This run uses the IHP SG13G2 PDK with a modified .lib file. The gates' delay, capacitance and power values were changed, so the results differ from those of the original IHP SG13G2. The other PDK files (.lef, .gds, wire RC) are unchanged.

$ cat config.mk
export PLATFORM = ihp-sg13g2
export DESIGN_NAME = window_addr_sequencer
export DESIGN_NICKNAME = d
export VERILOG_FILES = /design/src/rtl/window_addr_sequencer.sv
export SDC_FILE = /design/constraint.sdc
export NUM_CORES = 1
export LEC_CHECK = 0
export BUFFER_PORTS_ARGS = -buffer_cell sg13g2_buf_2
export CORE_MARGIN = 30
export CORE_UTILIZATION = 54
export DETAILED_ROUTE_END_ITERATION = 16
export LIB_FILES = /design/modified/sg13g2_stdcell_typ_1p20V_25C.lib
export PLACE_DENSITY = 0.88
export SYNTH_ARGS = -nofsm -noshare
export SYNTH_HDL_FRONTEND = slang
export SYNTH_SLANG_ARGS = --single-unit
$ cat constraint.sdc
create_clock -name clk -period 2.2 [get_ports clk]
set_input_delay 0.22 -clock clk [delete_from_list [all_inputs] [get_ports clk]]
set_output_delay 0.22 -clock clk [all_outputs]
set_load 0.05 [all_outputs]
$ cat src/rtl/window_addr_sequencer.sv
// Purpose: SRAM read-address generator for a TAPS-row vertical window sweep over a raster image.
// Latency: first address one cycle after an accepted start; one address per cycle; tags RAM_LAT cycles after each handshake.
// Backpressure: rd_addr/rd_tap/rd_last hold while rd_valid && !rd_ready; the tag pipeline never stalls.
// Ports: clk/reset (sync, active-high); start/busy/done frame control;
//        rd_addr/rd_valid/rd_ready/rd_tap/rd_last address stream;
//        tag_valid/tag_tap/tag_pix_end/tag_last aligned with SRAM read data.
module window_addr_sequencer #(
    parameter int ADDR_W    = 20,
    parameter int IMG_W     = 256,
    parameter int IMG_H     = 256,
    parameter int TAPS      = 5,
    parameter int BASE_ADDR = 0,
    parameter int RAM_LAT   = 1,
    localparam int TAP_W    = (TAPS > 1) ? $clog2(TAPS) : 1
) (
    input  logic              clk,
    input  logic              reset,
    input  logic              start,
    output logic              busy,
    output logic              done,
    output logic [ADDR_W-1:0] rd_addr,
    output logic              rd_valid,
    input  logic              rd_ready,
    output logic [TAP_W-1:0]  rd_tap,
    output logic              rd_last,
    output logic              tag_valid,
    output logic [TAP_W-1:0]  tag_tap,
    output logic              tag_pix_end,
    output logic              tag_last
);

    localparam int RW = (IMG_H > 1) ? $clog2(IMG_H) : 1;
    localparam int CW = (IMG_W > 1) ? $clog2(IMG_W) : 1;
    localparam logic [ADDR_W-1:0] STRIDE = ADDR_W'(IMG_W);
    // Newest row of the first window: BASE + (TAPS-1) rows.
    localparam logic [ADDR_W-1:0] FIRST_ADDR =
        ADDR_W'(longint'(BASE_ADDR) + longint'(TAPS - 1) * longint'(IMG_W));
    // Degenerate frame that consists of a single address.
    localparam bit FIRST_LAST = (IMG_H == 1) && (IMG_W == 1) && (TAPS == 1);

    typedef enum logic [1:0] {IDLE, RUN, DONE} state_t;
    state_t state;

    logic [ADDR_W-1:0] centre;
    logic [RW-1:0]     r, r_nxt;
    logic [CW-1:0]     c, c_nxt;
    logic [TAP_W-1:0]  k, k_nxt;
    logic              k_end, c_end, last_nxt, hs;

    assign hs     = rd_valid && rd_ready;
    assign rd_tap = k;

    // Counter values after the current handshake; rd_last is registered
    // from these so it lines up with the address it marks.
    always_comb begin
        k_end = (k == TAP_W'(TAPS - 1));
        c_end = (c == CW'(IMG_W - 1));
        k_nxt = k;
        c_nxt = c;
        r_nxt = r;
        if (k_end) begin
            k_nxt = '0;
            if (c_end) begin
                c_nxt = '0;
                r_nxt = r + RW'(1);
            end else begin
                c_nxt = c + CW'(1);
            end
        end else begin
            k_nxt = k + TAP_W'(1);
        end
        last_nxt = (r_nxt == RW'(IMG_H - 1)) && (c_nxt == CW'(IMG_W - 1)) &&
                   (k_nxt == TAP_W'(TAPS - 1));
    end

    always_ff @(posedge clk) begin
        if (reset) begin
            state    <= IDLE;
            busy     <= 1'b0;
            done     <= 1'b0;
            rd_valid <= 1'b0;
            rd_addr  <= '0;
            rd_last  <= 1'b0;
            centre   <= '0;
            r        <= '0;
            c        <= '0;
            k        <= '0;
        end else begin
            done <= 1'b0;
            case (state)
                IDLE: begin
                    if (start) begin
                        state    <= RUN;
                        busy     <= 1'b1;
                        rd_valid <= 1'b1;
                        centre   <= FIRST_ADDR;
                        rd_addr  <= FIRST_ADDR;
                        rd_last  <= FIRST_LAST;
                        r        <= RW'(TAPS - 1);
                        c        <= '0;
                        k        <= '0;
                    end
                end
                RUN: begin
                    if (hs) begin
                        if (rd_last) begin
                            state    <= DONE;
                            busy     <= 1'b0;
                            rd_valid <= 1'b0;
                            rd_last  <= 1'b0;
                            done     <= 1'b1;
                            k        <= '0;
                        end else begin
                            k       <= k_nxt;
                            c       <= c_nxt;
                            r       <= r_nxt;
                            rd_last <= last_nxt;
                            // The raster is contiguous, so moving to the next
                            // pixel (even across a row) is always centre+1.
                            if (k_end) begin
                                centre  <= centre + ADDR_W'(1);
                                rd_addr <= centre + ADDR_W'(1);
                            end else begin
                                rd_addr <= rd_addr - STRIDE;
                            end
                        end
                    end
                end
                DONE:    state <= IDLE;
                default: state <= IDLE;
            endcase
        end
    end

    // Tag shift register: free-running so tags stay aligned with SRAM q
    // regardless of consumer stalls. Fields are zeroed on empty slots.
    logic             tv  [RAM_LAT];
    logic [TAP_W-1:0] tt  [RAM_LAT];
    logic             tpe [RAM_LAT];
    logic             tl  [RAM_LAT];

    always_ff @(posedge clk) begin
        if (reset) begin
            for (int i = 0; i < RAM_LAT; i++) begin
                tv[i]  <= 1'b0;
                tt[i]  <= '0;
                tpe[i] <= 1'b0;
                tl[i]  <= 1'b0;
            end
        end else begin
            tv[0]  <= hs;
            tt[0]  <= hs ? k : '0;
            tpe[0] <= hs && k_end;
            tl[0]  <= hs && rd_last;
            for (int i = 1; i < RAM_LAT; i++) begin
                tv[i]  <= tv[i-1];
                tt[i]  <= tt[i-1];
                tpe[i] <= tpe[i-1];
                tl[i]  <= tl[i-1];
            end
        end
    end

    assign tag_valid   = tv[RAM_LAT-1];
    assign tag_tap     = tt[RAM_LAT-1];
    assign tag_pix_end = tpe[RAM_LAT-1];
    assign tag_last    = tl[RAM_LAT-1];

endmodule

$ cat ihp-sg13g2_excerpts/config.mk
# Some lines of ihp-sg13g2/config.mk
# A value set with ?= is a default, which the design's own settings replace.
export DONT_USE_CELLS += \
sg13g2_lgcp_1 \
sg13g2_sighold \
sg13g2_slgcp_1 \
sg13g2_dfrbp_2
export IO_PLACER_V ?= Metal2
export IO_PLACER_H ?= Metal3
export CORE_MARGIN ?= 17.5
export PLACE_DENSITY ?= 0.65
export MIN_ROUTING_LAYER    ?= Metal2
export MAX_ROUTING_LAYER    ?= Metal5
$ cat ihp-sg13g2_excerpts/tech.lef
# Some lines of ihp-sg13g2/lef/sg13g2_tech.lef
LAYER Metal1
  TYPE ROUTING ;
  DIRECTION HORIZONTAL ;
  PITCH 0.42 ;
  WIDTH 0.16 ;
END Metal1
LAYER Metal2
  TYPE ROUTING ;
  DIRECTION VERTICAL ;
  PITCH 0.48 ;
  WIDTH 0.20 ;
END Metal2
LAYER Metal3
  TYPE ROUTING ;
  DIRECTION HORIZONTAL ;
  PITCH 0.42 ;
  WIDTH 0.20 ;
END Metal3
LAYER Metal4
  TYPE ROUTING ;
  DIRECTION VERTICAL ;
  PITCH 0.48 ;
  WIDTH 0.20 ;
END Metal4
LAYER Metal5
  TYPE ROUTING ;
  DIRECTION HORIZONTAL ;
  PITCH 0.42 ;
  WIDTH 0.20 ;
END Metal5
# Some lines of ihp-sg13g2/lef/sg13g2_stdcell.lef
SITE CoreSite
  CLASS CORE ;
  SIZE 0.48 BY 3.78 ;
END CoreSite
$ cat ihp-sg13g2_excerpts/setRC.tcl
# Some lines of ihp-sg13g2/setRC.tcl
# kohm/um and pF/um, for estimates until the routed wires are extracted.
set_layer_rc -layer Metal2 -resistance 2.53519E-03 -capacitance 1.69121E-04
set_layer_rc -layer Metal3 -resistance 1.54329E-03 -capacitance 1.82832E-04
set_layer_rc -layer Metal4 -resistance 6.31424E-04 -capacitance 1.66454E-04
set_layer_rc -layer Metal5 -resistance 6.84051E-04 -capacitance 8.57431E-05
set_wire_rc -signal -resistance 2.07259E-03 -capacitance 1.73072E-04
set_wire_rc -clock -resistance 2.48603E-03 -capacitance 1.44812E-04
$ cat ihp-sg13g2_excerpts/modified/cells.lib
/* Modified .lib (not the original IHP SG13G2 values) */
/* Excerpt of the modified library that the flow read. It holds, for a selection of cell families,
   the type with the most instances after synthesis of the first run. It also covers part of the
   worst setup path after synthesis of the first run. Delay tables are given for some arcs of that
   path, cut to the rows and columns near its slews and loads. Further tables are examples, with
   their first few index points only. Other cells, attributes and tables are omitted. */
/* /design/modified/sg13g2_stdcell_typ_1p20V_25C.lib (modified) */
library (sg13g2_stdcell_typ_1p20V_25C) {
  delay_model : table_lookup;
  capacitive_load_unit (1,pf);
  leakage_power_unit : "1pW";
  time_unit : "1ns";
  voltage_unit : "1V";
  input_threshold_pct_fall : 50;
  input_threshold_pct_rise : 50;
  nom_voltage : 1.2;
  output_threshold_pct_fall : 50;
  output_threshold_pct_rise : 50;
  slew_lower_threshold_pct_fall : 20;
  slew_lower_threshold_pct_rise : 20;
  slew_upper_threshold_pct_fall : 80;
  slew_upper_threshold_pct_rise : 80;
  power_lut_template (POWER_7x7ds1) {
    variable_1 : input_transition_time;
    variable_2 : total_output_net_capacitance;
  }
  lu_table_template (TIMING_DELAY_7x7ds1) {
    variable_1 : input_net_transition;
    variable_2 : total_output_net_capacitance;
  }
  power_lut_template (passive_POWER_7x1ds1) {
    variable_1 : input_transition_time;
  }
  cell (sg13g2_a21oi_1) {
    area : 9.072;
    cell_leakage_power : 130.504;
    pin (Y) {
      direction : "output";
      function : "!((A1*A2)+B1)";
      timing () {
        related_pin : "A1";
        timing_sense : negative_unate;
        timing_type : combinational;
        cell_rise (TIMING_DELAY_7x7ds1) {
          index_1 ("0.0186, 0.0966");
          index_2 ("0.001, 0.0234, 0.039");
          values ( \
            "0.0609833, 0.232314, 0.349357", \
            "0.0944421, 0.274511, 0.392105" \
          );
        }
      }
      internal_power () {
        related_pin : "B1";
        rise_power (POWER_7x7ds1) {
          index_1 ("0.0186, 0.0966, 0.174");
          index_2 ("0.001, 0.0234");
          values ( \
            "0.0014772, 0.00177194", \
            "0.00143805, 0.00160801", \
            "0.00153949, 0.00155758" \
          );
        }
      }
    }
    pin (A1) {
      direction : "input";
      capacitance : 0.00259197;
    }
    pin (A2) {
      direction : "input";
      capacitance : 0.00262256;
    }
    pin (B1) {
      direction : "input";
      capacitance : 0.00247533;
    }
  }
  cell (sg13g2_and2_1) {
    area : 9.072;
    cell_leakage_power : 147.243;
    pin (X) {
      direction : "output";
      function : "(A*B)";
      timing () {
        related_pin : "A";
        timing_sense : positive_unate;
        timing_type : combinational;
        cell_rise (TIMING_DELAY_7x7ds1) {
          index_1 ("0.0186, 0.0966");
          index_2 ("0.001, 0.0234");
          values ( \
            "0.0961314, 0.195869", \
            "0.142806, 0.243955" \
          );
        }
      }
    }
    pin (A) {
      direction : "input";
      capacitance : 0.00249171;
    }
    pin (B) {
      direction : "input";
      capacitance : 0.0024854;
    }
  }
  cell (sg13g2_buf_1) {
    area : 7.2576;
    cell_leakage_power : 115.833;
    pin (X) {
      direction : "output";
      function : "A";
    }
    pin (A) {
      direction : "input";
      capacitance : 0.00233129;
    }
  }
  cell (sg13g2_buf_16) {
    area : 45.36;
    pin (X) {
      direction : "output";
      function : "A";
      timing () {
        related_pin : "A";
        timing_sense : positive_unate;
        timing_type : combinational;
        cell_fall (TIMING_DELAY_7x7ds1) {
          index_1 ("0.174, 0.3294");
          index_2 ("0.001, 0.3744");
          values ( \
            "0.207078, 0.322902", \
            "0.266118, 0.389977" \
          );
        }
      }
    }
    pin (A) {
      direction : "input";
      capacitance : 0.0175614;
    }
  }
  cell (sg13g2_dfrbpq_1) {
    area : 48.9888;
    cell_leakage_power : 648.355;
    pin (Q) {
      direction : "output";
      function : "IQ";
      timing () {
        related_pin : "CLK";
        timing_sense : non_unate;
        timing_type : rising_edge;
        cell_fall (TIMING_DELAY_7x7ds1) {
          index_1 ("0.0186, 0.0966");
          index_2 ("0.0648, 0.108, 0.18");
          values ( \
            "0.358022, 0.471779, 0.660989", \
            "0.403054, 0.516631, 0.70639" \
          );
        }
      }
    }
    pin (CLK) {
      direction : "input";
      capacitance : 0.00318513;
      internal_power () {
        rise_power (passive_POWER_7x1ds1) {
          index_1 ("0.0186, 0.0966, 0.174");
          values ( \
            "0.00673855, 0.0065029, 0.00651901" \
          );
        }
      }
    }
    pin (D) {
      direction : "input";
      capacitance : 0.00163256;
    }
    pin (RESET_B) {
      direction : "input";
      capacitance : 0.00584966;
    }
    ff (IQ,IQN) {
      clear : "RESET_B'";
      clocked_on : "CLK";
      next_state : "D";
    }
  }
  cell (sg13g2_inv_1) {
    area : 5.4432;
    cell_leakage_power : 94.5048;
    pin (Y) {
      direction : "output";
      function : "!(A)";
      timing () {
        related_pin : "A";
        timing_sense : negative_unate;
        timing_type : combinational;
        cell_rise (TIMING_DELAY_7x7ds1) {
          index_1 ("0.0186, 0.0966, 0.174");
          index_2 ("0.001, 0.0234");
          values ( \
            "0.0220042, 0.0908397", \
            "0.0426217, 0.136296", \
            "0.0529215, 0.172302" \
          );
        }
      }
    }
    pin (A) {
      direction : "input";
      capacitance : 0.0031542;
    }
  }
  cell (sg13g2_mux2_1) {
    area : 18.144;
    cell_leakage_power : 177.364;
    pin (X) {
      direction : "output";
      function : "(!S*A0)+(S*A1)";
      timing () {
        related_pin : "A0";
        timing_sense : positive_unate;
        timing_type : combinational;
        cell_rise (TIMING_DELAY_7x7ds1) {
          index_1 ("0.0186, 0.0966");
          index_2 ("0.001, 0.0234, 0.039");
          values ( \
            "0.150859, 0.28571, 0.370472", \
            "0.218673, 0.354159, 0.439105" \
          );
        }
      }
    }
    pin (A0) {
      direction : "input";
      capacitance : 0.00244688;
    }
    pin (A1) {
      direction : "input";
      capacitance : 0.00253846;
    }
    pin (S) {
      direction : "input";
      capacitance : 0.00444427;
    }
  }
  cell (sg13g2_nand2_1) {
    area : 7.2576;
    cell_leakage_power : 58.4968;
    pin (Y) {
      direction : "output";
      function : "!(A*B)";
    }
    pin (A) {
      direction : "input";
      capacitance : 0.0034054;
    }
    pin (B) {
      direction : "input";
      capacitance : 0.00351418;
    }
  }
  cell (sg13g2_nand2b_2) {
    area : 14.5152;
    pin (Y) {
      direction : "output";
      function : "!(!A_N*B)";
      timing () {
        related_pin : "A_N";
        timing_sense : positive_unate;
        timing_type : combinational;
        cell_fall (TIMING_DELAY_7x7ds1) {
          index_1 ("0.0186, 0.0966");
          index_2 ("0.001, 0.0468");
          values ( \
            "0.141479, 0.316231", \
            "0.20561, 0.38074" \
          );
        }
      }
    }
    pin (A_N) {
      direction : "input";
      capacitance : 0.00259562;
    }
    pin (B) {
      direction : "input";
      capacitance : 0.00662648;
    }
  }
  cell (sg13g2_nand3_1) {
    area : 9.072;
    pin (Y) {
      direction : "output";
      function : "!(A*B*C)";
      timing () {
        related_pin : "C";
        timing_sense : negative_unate;
        timing_type : combinational;
        cell_rise (TIMING_DELAY_7x7ds1) {
          index_1 ("0.0186, 0.0966, 0.174");
          index_2 ("0.001, 0.0234, 0.039");
          values ( \
            "0.0527295, 0.161102, 0.234261", \
            "0.103746, 0.234515, 0.309196", \
            "0.13319, 0.294333, 0.37633" \
          );
        }
      }
    }
    pin (A) {
      direction : "input";
      capacitance : 0.00339813;
    }
    pin (B) {
      direction : "input";
      capacitance : 0.0035512;
    }
    pin (C) {
      direction : "input";
      capacitance : 0.00351542;
    }
  }
  cell (sg13g2_nand4_1) {
    area : 10.8864;
    pin (Y) {
      direction : "output";
      function : "!(A*B*C*D)";
      timing () {
        related_pin : "D";
        timing_sense : negative_unate;
        timing_type : combinational;
        cell_fall (TIMING_DELAY_7x7ds1) {
          index_1 ("0.3294, 0.6408, 1.263");
          index_2 ("0.001, 0.0234");
          values ( \
            "0.256183, 0.594745", \
            "0.315225, 0.709593", \
            "0.384255, 0.892992" \
          );
        }
      }
    }
    pin (A) {
      direction : "input";
      capacitance : 0.00338782;
    }
    pin (B) {
      direction : "input";
      capacitance : 0.0035522;
    }
    pin (C) {
      direction : "input";
      capacitance : 0.0035743;
    }
    pin (D) {
      direction : "input";
      capacitance : 0.00353922;
    }
  }
  cell (sg13g2_nor2_1) {
    area : 7.2576;
    cell_leakage_power : 77.1189;
    pin (Y) {
      direction : "output";
      function : "!(A+B)";
    }
    pin (A) {
      direction : "input";
      capacitance : 0.00380085;
    }
    pin (B) {
      direction : "input";
      capacitance : 0.00364882;
    }
  }
  cell (sg13g2_nor4_2) {
    area : 21.7728;
    pin (Y) {
      direction : "output";
      function : "!(A+B+C+D)";
      timing () {
        related_pin : "B";
        timing_sense : negative_unate;
        timing_type : combinational;
        cell_rise (TIMING_DELAY_7x7ds1) {
          index_1 ("0.174, 0.3294");
          index_2 ("0.001, 0.0468, 0.078");
          values ( \
            "0.258014, 0.746707, 1.06908", \
            "0.297601, 0.816768, 1.14088" \
          );
        }
      }
    }
    pin (A) {
      direction : "input";
      capacitance : 0.0071986;
    }
    pin (B) {
      direction : "input";
      capacitance : 0.00714645;
    }
    pin (C) {
      direction : "input";
      capacitance : 0.00709007;
    }
    pin (D) {
      direction : "input";
      capacitance : 0.00691746;
    }
  }
  cell (sg13g2_o21ai_1) {
    area : 9.072;
    cell_leakage_power : 115.242;
    pin (Y) {
      direction : "output";
      function : "!((A1+A2)*B1)";
      timing () {
        related_pin : "A1";
        timing_sense : negative_unate;
        timing_type : combinational;
        cell_rise (TIMING_DELAY_7x7ds1) {
          index_1 ("0.0186, 0.0966, 0.174");
          index_2 ("0.001, 0.0234, 0.039");
          values ( \
            "0.106278, 0.355567, 0.526265", \
            "0.151604, 0.407091, 0.578238", \
            "0.181076, 0.451186, 0.62296" \
          );
        }
      }
      internal_power () {
        related_pin : "B1";
        rise_power (POWER_7x7ds1) {
          index_1 ("0.0186, 0.0966");
          index_2 ("0.001, 0.0234, 0.039");
          values ( \
            "0.00122556, 0.00159721, 0.00159169", \
            "0.00111457, 0.0014264, 0.00145461" \
          );
        }
      }
    }
    pin (A1) {
      direction : "input";
      capacitance : 0.00370871;
    }
    pin (A2) {
      direction : "input";
      capacitance : 0.00367466;
    }
    pin (B1) {
      direction : "input";
      capacitance : 0.00353059;
    }
  }
  cell (sg13g2_or4_1) {
    area : 14.5152;
    cell_leakage_power : 116.662;
    pin (X) {
      direction : "output";
      function : "(A+B+C+D)";
      timing () {
        related_pin : "D";
        timing_sense : positive_unate;
        timing_type : combinational;
        cell_fall (TIMING_DELAY_7x7ds1) {
          index_1 ("0.174, 0.3294, 0.6408");
          index_2 ("0.001, 0.0234, 0.039");
          values ( \
            "0.339175, 0.494881, 0.569322", \
            "0.407205, 0.565709, 0.640661", \
            "0.506374, 0.672432, 0.747936" \
          );
        }
      }
    }
    pin (A) {
      direction : "input";
      capacitance : 0.00232906;
    }
    pin (B) {
      direction : "input";
      capacitance : 0.00224744;
    }
    pin (C) {
      direction : "input";
      capacitance : 0.00221795;
    }
    pin (D) {
      direction : "input";
      capacitance : 0.00214406;
    }
  }
  cell (sg13g2_tiehi) {
    area : 7.2576;
    cell_leakage_power : 68.518;
    pin (L_HI) {
      direction : "output";
      function : "1";
    }
  }
  cell (sg13g2_xnor2_1) {
    area : 14.5152;
    cell_leakage_power : 149.971;
    pin (Y) {
      direction : "output";
      function : "!(A^B)";
      timing () {
        related_pin : "A";
        timing_sense : non_unate;
        timing_type : combinational;
        cell_rise (TIMING_DELAY_7x7ds1) {
          index_1 ("0.0186, 0.0966");
          index_2 ("0.001, 0.0234");
          values ( \
            "0.108792, 0.37283", \
            "0.163876, 0.437166" \
          );
        }
      }
    }
    pin (A) {
      direction : "input";
      capacitance : 0.00702724;
    }
    pin (B) {
      direction : "input";
      capacitance : 0.00636039;
    }
  }
}
Results with the modified .lib:
### The excerpt's cells in the synthesized netlist of the first run

Cells by type:

| cell | count | total area (um^2) |
|---|---|---|
| dfrbpq_1 | 70 | 3429.2 |
| a21oi_1 | 56 | 508.0 |
| o21ai_1 | 43 | 390.1 |
| nor2_1 | 41 | 297.6 |
| buf_1 | 36 | 261.3 |
| nand2_1 | 25 | 181.4 |
| nand3_1 | 24 | 217.7 |
| nand4_1 | 19 | 206.8 |
| inv_1 | 18 | 98.0 |
| and2_1 | 13 | 117.9 |
| xnor2_1 | 9 | 130.6 |
| or4_1 | 8 | 116.1 |
| mux2_1 | 4 | 72.6 |
| nor4_2 | 3 | 65.3 |
| buf_16 | 1 | 45.4 |
| nand2b_2 | 1 | 14.5 |
| tiehi | 1 | 7.3 |
| types not in the excerpt (19) | 133 | 1536.5 |
| all cells | 505 | 7696.3 |

### Cell delays on the worst setup path before layout of the first run

OpenSTA, ideal clock, no wires.

| launch | value |
|---|---|
| path kind | register to register |
| launch clock arrival | 0.0000 ns |

Arcs:

| cell | arc | edges | slew at the input (ns) | fanout | output load (pF) | arc delay (ns) | arrival at the output (ns) |
|---|---|---|---|---|---|---|---|
| dfrbpq_1 | CLK -> Q | rise -> fall | 0.0000 | 2 | 0.0673 | 0.3538 | 0.3538 |
| buf_16 | A -> X | fall -> fall | 0.2492 | 10 | 0.0401 | 0.2482 | 0.6020 |
| nand2b_2 | A_N -> Y | fall -> fall | 0.0553 | 5 | 0.0200 | 0.2442 | 0.8461 |
| nor4_2 | B -> Y | fall -> rise | 0.1922 | 8 | 0.0264 | 0.5358 | 1.3819 |
| nand4_1 | D -> Y | rise -> fall | 0.5110 | 4 | 0.0116 | 0.4658 | 1.8477 |
| or4_1 | D -> X | fall -> fall | 0.3392 | 1 | 0.0034 | 0.4271 | 2.2749 |
| nand3_1 | C -> Y | fall -> rise | 0.0878 | 1 | 0.0016 | 0.1015 | 2.3764 |

| at the end point | value |
|---|---|
| arrival time | 2.3764 ns |
| data required time | 2.0358 ns |
| setup slack | -0.3406 ns |

Results with the modified .lib:
==> metrics.cfg, run 1 <==
[global_route]
grt_pass1_vias = 4128
grt_max_degree = 17
grt.total_usage = 0.0722
overflow = 0
grt_antenna_before_repair = 0
grt_pass1_wl_mm = 26.5

[cells_and_area]
fillCellCount = 626
instances_no_fill = 705
drive_above_1_share = 0.200
nets = 696
diodes = 0
post-route-util = 0.700
final_cell_mix = 82 x buf_1, 70 x tiehi, 58 x dfrbpq_1
layout_commonest_cell = buf_1
syn2layout_area_growth_pct = 26.9

[routing]
detailroute.via_count = 4600
metal3_length_mm = 7.28
drc = 0
ant_nets = 0
vias_per_cell = 6.52
wl_mm = 18.0
post_drt_wl_per_cell_um = 25.6
drtPass1Iterations = 5
top_layer = Metal5
wl_metal2_mm = 8.95
wl_metal4_mm = 1.77
initialDrtViolationCount = 454

[die]
n_tap_cell = 0
placementRows = 31
die-area_um2 = 32200
die_w_um = 179
initial_core_util = 0.552
die_y_um = 179
io_pins = 37
core_um2 = 13900

[timing]
period_share = 1.03
fmax_mhz = 442
slew_viol_final = 0
finalCriticalPeriod_ns = 2.26
fin_setup_tns_ns = -0.117
setup_violations = 2
hold_viol_final = 0
skew_ns = 0.0151
tightest_slew_ns = 0.444
setup_ws_ns = -0.0609
timing.hold.ws_ns = 0.155
fanout_violations = 1
rsz0062_at_grt = yes
relSlewSlack = 0.823

[pwr]
irDropWorstVdd_uv = 3680
net-switching-power_mw = 0.593
p_sw_frac = 0.295
finalPower_mw = 2.01
cellLeakagePower_nw = 372
p_per_area_nw_per_um2 = 206
internal_power_mw = 1.42
p_comb_frac = 0.113
pwr-share-seq = 0.531
clock_power_share = 0.356

[cts]
cts.sinks = 70
clk_latency_ns = 0.62
hold_buffers = 0
cts_tree = done
clk_transition_reported_paths_ns = 0.07
cts_buffers = 17
cts_buffer_depth = 2
htree_levels = 4
cts_root_buffer = buf_4

[worst_setup_path]
crit_arrival_ns = 2.70
crit_fanout = 6
crit_path_start = c[3]$_SDFFE_PP0P_
end_kind = flip-flop
timing.rr.start = c[3]$_SDFFE_PP0P_
crit_required_ns = 2.64
start_kind = flip-flop
criticalPathCategory = flip-flop to flip-flop

[min_path]
hold_path_class = input port to flip-flop
hp-start = rd_ready

[placed_design]
dp.final_hpwl_mm = 12.9
placed_cells = 645
io_buffers = 36
gp_congestion = 0.515

[run_status]
violations = fanout limit, setup timing
outcome = finished, violations left

[logic_synthesis]
netlist_area_um2 = 7700
yosysSeqAreaShare = 0.446
synth-seq-cells = 70
synth_top_area_frac = 0.446
yosys_warnings = 1
synthTopCellsByArea = dfrbpq_1 45%, a21oi_1 6.6%, o21ai_1 5.1%, nor3_1 4.1%, nor2_1 3.9%
synth_ff_type = dfrbpq_1
syn_area_per_cell_um2 = 15.2
syn_inst = 505
synth_area_leader_cell = dfrbpq_1
synth.distinct_cells = 36

[job]
drv_cap = 0

## power groups by stage
stage	Sequential [mW]	Clock, mW	Combinational [mW]
finish	1.07	0.716	0.228
global route	1.07	0.785	0.245
CTS	1.07	0.733	0.209
detailed placement	1.09	0	0.202
global placement	1.09	0	0.196
floorplan	1.11	0	0.116
## through the flow
step                      instance area, um^2  worst slack, ns
final                                    9770          -0.0609
after global routing                     9770           -0.132
after CTS                                9350          0.00512
after detailed placement                 8750           -0.179
after global placement                   8750          -0.0182
after floorplan                          8230           -0.209
## final cells by class
type	count	area, um^2	area share
Clock buffer	22	428	0.0438
Clock inverter	10	54.4	0.00557
Inverter	18	98.0	0.0100
Multi-Input combinational cell	366	3850	0.394
Sequential cell	70	3450	0.353
Tie cell	70	508	0.0520
Timing Repair Buffer	149	1380	0.142
## logic make-up (layout without fill, tap and decap cells)
kind of cell,Yosys count,count (layout),share of synthesized area
other,1,70,0.000943
buffers and inverters,68,199,0.0761
xor gates and xnor gates,18,18,0.0339
AOI/OAI and AO/OA,124,124,0.158
DFF,70,70,0.446
muxes,4,4,0.00943
and+or+nand+nor,220,220,0.276
## repair_timing
item,CTS,global route
setup buffers,7,22
pin swaps,3,26
resized for setup,15,54
endpoints found under the setup margin,23,54
gates cloned,0,0
hold endpoints to repair,0,0
## critical path, cell delays in order, from the launching register on
cell and delay [ns]:
dfrbpq_2 0.25, nand3_1 0.34, buf_2 0.28, or4_1 0.42
buf_8 0.20, nor3_2 0.25, nand2_2 0.15, o21ai_1 0.19
## metal layers
metal / up-vias / GRT usage
Metal5: - / 0
Metal4: 4 / 0.00240
Metal3: 352 / 0.106
Metal2: 2072 / 0.190
Metal1: 2172 / -
## cell usage after synthesis, types with 4 or more instances
master    number
dfrbpq_1      70
a21oi_1       56
o21ai_1       43
nor2_1        41
buf_1         36
nor3_1        35
nand2_1       25
nand3_1       24
nand4_1       19
inv_1         18
and2_1        13
nand3b_1      10
a22oi_1        9
xnor2_1        9
xor2_1         9
a21o_1         8
a221oi_1       8
buf_2          8
or4_1          8
nor4_1         7
or3_1          7
and3_1         6
nand2b_1       5
buf_8          4
mux2_1         4
or2_1          4
## state kept, by name, indices dropped and copies added (netlist names)
signal,count
rd_last,1
tpe,1
done,1
r,8
rd_addr,20
rd_tap,3
tv,1
centre,20
rd_valid,1
c,8
tl,1
tt,3
state,2
## path summary, 6_finish.rpt
path,endpoint,slack [ns],cells after the start
worst max-delay path,r[1]$_SDFFE_PP0P_,-0.06,7
worst min-delay path,rd_valid$_SDFFE_PP0P_,0.16,4
worst max register to register,r[1]$_SDFFE_PP0P_,-0.06,7
worst min register to register,centre[19]$_SDFFE_PP0P_,0.43,2
No activity file was read; power rests on OpenSTA's default activity.
==> run 2, diff against run 1 <==
- ABC_AREA: default -> 1
- CORE_UTILIZATION: 54 -> 53
- PLACE_DENSITY: 0.88 -> 0.76
- SLEW_MARGIN: default -> 40
Results with the modified .lib:
==> run 2 against run 1 <==
The run still ends with fanout limit, setup timing unresolved; power rose by 3.0%; global-route usage shrank 0.83 points; clock power is essentially flat; cell area down 1.7%; final cell count increased by 7.1%; largest cell class is now sequential cells; largest power group unchanged.
==> metrics.cfg, run 2 <==
[run_status]
outcome = finished, violations left
violations = fanout limit, setup timing

[routing]
wl_mm = 14.8
vias_per_cell = 5.20
drtPass1Iterations = 4
post_drt_wl_per_cell_um = 19.6
initialDrtViolationCount = 257
ant_nets = 0
detailroute.via_count = 3923
drc = 0

[pwr]
clock_power_share = 0.345
cellLeakagePower_nw = 268
p_per_area_nw_per_um2 = 216
finalPower_mw = 2.07
net-switching-power_mw = 0.619
internal_power_mw = 1.45
p_comb_frac = 0.131
p_sw_frac = 0.299
irDropWorstVdd_uv = 3340
pwr-share-seq = 0.525

[timing]
slew_viol_final = 0
period_share = 1.52
finalCriticalPeriod_ns = 3.34
skew_ns = 0.00957
setup_violations = 34
setup_ws_ns = -1.14
fmax_mhz = 299
fanout_violations = 1
rsz0062_at_grt = yes
tightest_slew_ns = 0.464
hold_viol_final = 0
relSlewSlack = 0.815

[global_route]
grt_pass1_vias = 3857
grt_max_degree = 17
grt_antenna_before_repair = 0
grt_pass1_wl_mm = 22.9
overflow = 0
grt.total_usage = 0.0639

[cells_and_area]
layout_commonest_cell = buf_1
drive_above_1_share = 0.234
nets = 746
final_cell_mix = 129 x buf_1, 85 x inv_1, 70 x tiehi
syn2layout_area_growth_pct = 40.4
reg_top3 = centre: 20 flops, rd_addr: 20 flops
fin_area_um2 = 9600
diodes = 0

[die]
die_y_um = 174
die_w_um = 174
io_pins = 37
n_tap_cell = 0
initial_core_util = 0.551
die-area_um2 = 30100
placementRows = 29
core_um2 = 12400

[placed_design]
place_area_um2 = 8530
gp_congestion = 0.494
dp.final_hpwl_mm = 10.5
io_buffers = 36

[worst_setup_path]
critPathBufInv = 2
crit_required_ns = 2.66
worstPathCellList = nand2_2 > nor3_2 > nand4_1 > buf_2 > nor3_2 > nand4_1 > nor3_2 > nand4_1 > nor2b_2 > nand3_1 > nand2_2 > a21oi_2 > inv_2 > a21oi_2
crit_path_max_incr_delay_ns = 0.41
criticalPathCategory = flip-flop to flip-flop
end_kind = flip-flop
start_kind = flip-flop
cp_top_family = simple AND/OR/NAND/NOR gates
crit_fanout = 4
cpMaxStageDelayCell = nand4_1
crit_arrival_ns = 3.81

[logic_synthesis]
synth_top_area_frac = 0.502
synth-seq-cells = 70
yosys_warnings = 1
synth_area_leader_cell = dfrbpq_1
yosysMostFrequentCell = inv_1
yosysSeqAreaShare = 0.502
synth_common_cells = 91 x inv_1, 71 x nor2_1, 70 x dfrbpq_1, 67 x a21oi_1, 52 x nand2_1
synthTopCellsByArea = dfrbpq_1 50%, a21oi_1 8.9%, nor2_1 7.5%, inv_1 7.2%, nand2_1 5.5%
syn_area_per_cell_um2 = 14.0
syn_inst = 490
synth.distinct_cells = 28
netlist_area_um2 = 6840
synth_ff_type = dfrbpq_1

[cts]
cts.sinks = 70
cts_tree = done
cts_buffer_depth = 2
cts_root_buffer = buf_4
clk_transition_reported_paths_ns = 0.07
clk_latency_ns = 0.61
cts_buffers = 17
htree_levels = 4

[job]
drv_cap = 0

[min_path]
hold_path_class = input port to flip-flop

run 2: cell types whose count changed after synthesis, moves of 9 or more:
cell,change
and2_1,-9
o21ai_1,-22
nand4_1,-13
nor2b_1,+11
nand3_1,-14
nor2_1,+30
inv_1,+73
a21oi_1,+11
buf_1,-20
nand2_1,+27
nor3_1,-20
xor2_1,-9
run 2: final cells by class:
cell class | instances | area [um^2]
sequential | 70 | 3440
multi-input combinational | 308 | 3040
fill | 542 | 2820
timing repair buffer | 182 | 1590
inverter | 93 | 543
tie | 70 | 508
clock buffer | 22 | 428
clock inverter | 10 | 54.4
run 2: worst paths after layout:
kind	startpoint	to	slack, ns	depth (start not counted)
worst min register to register	r[6]$_SDFFE_PP0P_	r[6]$_SDFFE_PP0P_	0.46	2
worst max-delay path	centre[1]$_SDFFE_PP0P_	rd_addr[19]$_SDFFE_PP0P_	-1.14	14
worst min-delay path	rd_ready	tv[0]$_SDFF_PP0_	0.11	4
worst max register to register	centre[1]$_SDFFE_PP0P_	rd_addr[19]$_SDFFE_PP0P_	-1.14	14
run 2: power groups by stage:
stage	Sequential, mW	Clock [mW]	Combinational, mW
detailed placement	1.11	0	0.232
floorplan	1.13	0	0.133
CTS	1.08	0.733	0.242
global placement	1.11	0	0.227
global route	1.09	0.790	0.298
finish	1.09	0.714	0.271
run 2: logic make-up (layout without fill, tap and decap cells):
kind of cell | after synthesis | in the layout | synth area share
AOI/OAI and AO/OA | 105 | 105 | 0.148
and+or+nand+nor | 196 | 196 | 0.240
buffers and inverters | 111 | 307 | 0.0942
DFF | 70 | 70 | 0.502
other | 1 | 70 | 0.00106
xor gates and xnor gates | 7 | 7 | 0.0149
run 2: timing repair:
item | 4_1_cts | 5_1_grt
endpoints found under the setup margin | 50 | 58
gates cloned | 0 | 0
hold endpoints to repair | 5 | 0
setup buffers | 35 | 24
hold buffers | 2 | 0
resized for setup | 12 | 63
pin swaps | 19 | 29
run 2: metrics by stage:
stage / util / hold WS, ns / setup TNS, ns / setup slack (ns) / instances
after CTS: 0.748 / 0.0642 / -22.45 / -0.970 / 751
after global placement: 0.687 / 0.412 / -17.48 / -0.902 / 694
final: 0.773 / 0.106 / -26.50 / -1.14 / 755
after detailed placement: 0.687 / 0.424 / -21.97 / -0.993 / 694
after global routing: 0.773 / 0.104 / -33.87 / -1.40 / 755
after floorplan: - / 0.340 / -20.79 / -1.26 / 559
run 2: routing by layer:
layer / routed length (um) / part of all wire / GRT usage
Metal2: 8420 / 0.57 / 0.176
Metal3: 5710 / 0.39 / 0.0887
Metal5: 1 / 0.000068 / 0
Metal4: 659 / 0.045 / 0.000725
run 2: worst register-to-register path, stage by stage (launching register included):
cell      delay [ns]
dfrbpq_2        0.25
nand2_2         0.11
nor3_2          0.18
nand4_1         0.23
buf_2           0.22
nor3_2          0.19
nand4_1         0.41
nor3_2          0.28
nand4_1         0.36
nor2b_2         0.35
nand3_1         0.27
nand2_2         0.13
a21oi_2         0.11
inv_2           0.05
a21oi_2         0.07
==> run 3, diff against run 2 <==
- ABC_AREA: 1 -> default
- CORE_UTILIZATION: 53 -> 54
- PLACE_DENSITY: 0.76 -> 0.77
Results with the modified .lib:
==> run 3 against run 2 <==
The flow still finishes with violations (fanout limit, setup timing); maximum frequency up 49%; worst setup slack better by 1.1 ns; sequential share of layout area down 0.42 points; largest cell class is now multi-input gates; highest routed layer unchanged.
==> metrics.cfg, run 3 (synthesis results as in run 1) <==
[run_status]
outcome = finished, violations left
violations = fanout limit, setup timing

[worst_setup_path]
crit_required_ns = 2.65
criticalPathCategory = flip-flop to flip-flop
endpoint = rd_addr[11]$_SDFFE_PP0P_
rr_worst_depth = 7
end_kind = flip-flop
crit_path_start = centre[0]$_SDFFE_PP0P_
start_kind = flip-flop
crit_fanout = 7
worstReg2RegEnd = rd_addr[11]$_SDFFE_PP0P_
timing.rr.start = centre[0]$_SDFFE_PP0P_
crit_arrival_ns = 2.70
reg2reg_setup_slack_ns = -0.05

[cts]
clk_latency_ns = 0.63
clk_transition_reported_paths_ns = 0.07
cts_buffers = 17
cts_buffer_depth = 2
htree_levels = 4
cts_tree = done
cts.sinks = 70
cts_root_buffer = buf_4

[placed_design]
gp_congestion = 0.526
place_area_um2 = 8860
pre_cts_ws_ns = -0.131
dp.final_hpwl_mm = 12.8
io_buffers = 36
placed_cells = 653

[routing]
initialDrtViolationCount = 314
vias_per_cell = 6.21
ant_nets = 0
detailroute.via_count = 4402
drtPass1Iterations = 4
wl_mm = 17.2
drc = 0
post_drt_wl_per_cell_um = 24.2

[timing]
fanout_violations = 1
period_share = 1.02
finalCriticalPeriod_ns = 2.25
setup_ws_ns = -0.0481
skew_ns = 0.0147
fmax_mhz = 445
slew_viol_final = 0
hold_viol_final = 0
setup_violations = 2
rsz0062_at_grt = yes
relSlewSlack = 0.811
tightest_slew_ns = 0.475

[global_route]
grt_pass1_wl_mm = 25.9
grt_pass1_vias = 4113
overflow = 0
grt_antenna_before_repair = 0
grt_max_degree = 17
grt.total_usage = 0.0706

[cells_and_area]
drive_above_1_share = 0.199
syn2layout_area_growth_pct = 26.8
fin_area_um2 = 9760
multi_input_area_um2 = 3790
fillCellCount = 650
regArea_um2 = 3460
final_cell_mix = 79 x buf_1, 70 x tiehi, 63 x buf_2
nets = 700
layout_commonest_cell = buf_1
instances_no_fill = 709
reg_top3 = centre: 20 flops, rd_addr: 20 flops
post-route-util = 0.700
diodes = 0

[die]
core_um2 = 13900
io_pins = 37
die-area_um2 = 32200
initial_core_util = 0.552
placementRows = 31
die_y_um = 179
die_w_um = 179
n_tap_cell = 0

[pwr]
irDropWorstVdd_uv = 5510
cellLeakagePower_nw = 364
p_per_area_nw_per_um2 = 206

[min_path]
hold_path_class = input port to flip-flop

[job]
drv_cap = 0

-- run 3: changes by cell type in the layout (fill, tap and decap cells not counted), sizes merged, moves of 12 or more --
cell   previous run  this run
inv             103        28
nor2             74        43
buf             202       174
nand2            56        28
o21ai            21        43
nor3             18        36
a21oi            72        56
nand3            10        24
nand4             6        19
nor2b            15         3
-- run 3: critical path, stage by stage, from the launching register on --
cell	delay (ns)
dfrbpq_2	0.25
nand4_1	0.20
buf_4	0.24
buf_1	0.16
nor4_1	0.44
xor2_1	0.44
a21oi_1	0.18
o21ai_1	0.16
-- run 3: how the worst min path moves through the flow --
stage,startpoint,to,depth (start not counted)
after global placement,r[2]$_SDFFE_PP0P_,r[2]$_SDFFE_PP0P_,2
after global routing,rd_ready,rd_valid$_SDFFE_PP0P_,4
final,rd_ready,rd_valid$_SDFFE_PP0P_,4
after CTS,rd_ready,rd_valid$_SDFFE_PP0P_,4
after floorplan,r[2]$_SDFFE_PP0P_,r[2]$_SDFFE_PP0P_,2
after detailed placement,r[2]$_SDFFE_PP0P_,r[2]$_SDFFE_PP0P_,2
-- run 3: through the flow --
stage	power, mW	setup TNS [ns]	hold slack, ns
global route	2.09	-1.41	0.127
floorplan	1.23	-1.26	0.361
global placement	1.29	-0.120	0.388
CTS	2.01	0	0.107
detailed placement	1.29	-0.326	0.390
finish	2.01	-0.0821	0.138
-- run 3: what timing repair did --
action,CTS,global route
setup buffers,7,17
endpoints found under the setup margin,13,57
pin swaps,9,31
hold buffers,1,0
endpoints found under the hold margin,2,0
gates resized for setup,5,51
-- run 3: final cells by class --
type | count | share of cell area
Clock buffer | 22 | 0.0439
Multi-Input combinational cell | 366 | 0.388
Timing Repair Buffer | 153 | 0.146
Sequential cell | 70 | 0.354
Clock inverter | 10 | 0.00558
Tie cell | 70 | 0.0520
Inverter | 18 | 0.0100
-- run 3: where the power goes --
part | total, mW | switching [mW] | internal [mW]
sequential | 1.07 | 0.0127 | 1.06
combinational | 0.219 | 0.172 | 0.0469
clock | 0.722 | 0.406 | 0.315
total | 2.01 | 0.591 | 1.42
-- run 3: layer usage --
metal	GRT usage	wire length [um]	vias up
Metal1	-	-	2177
Metal2	0.176	8550	2016
Metal3	0.111	7500	207
Metal4	0.00310	1100	2
Metal5	0	8	-
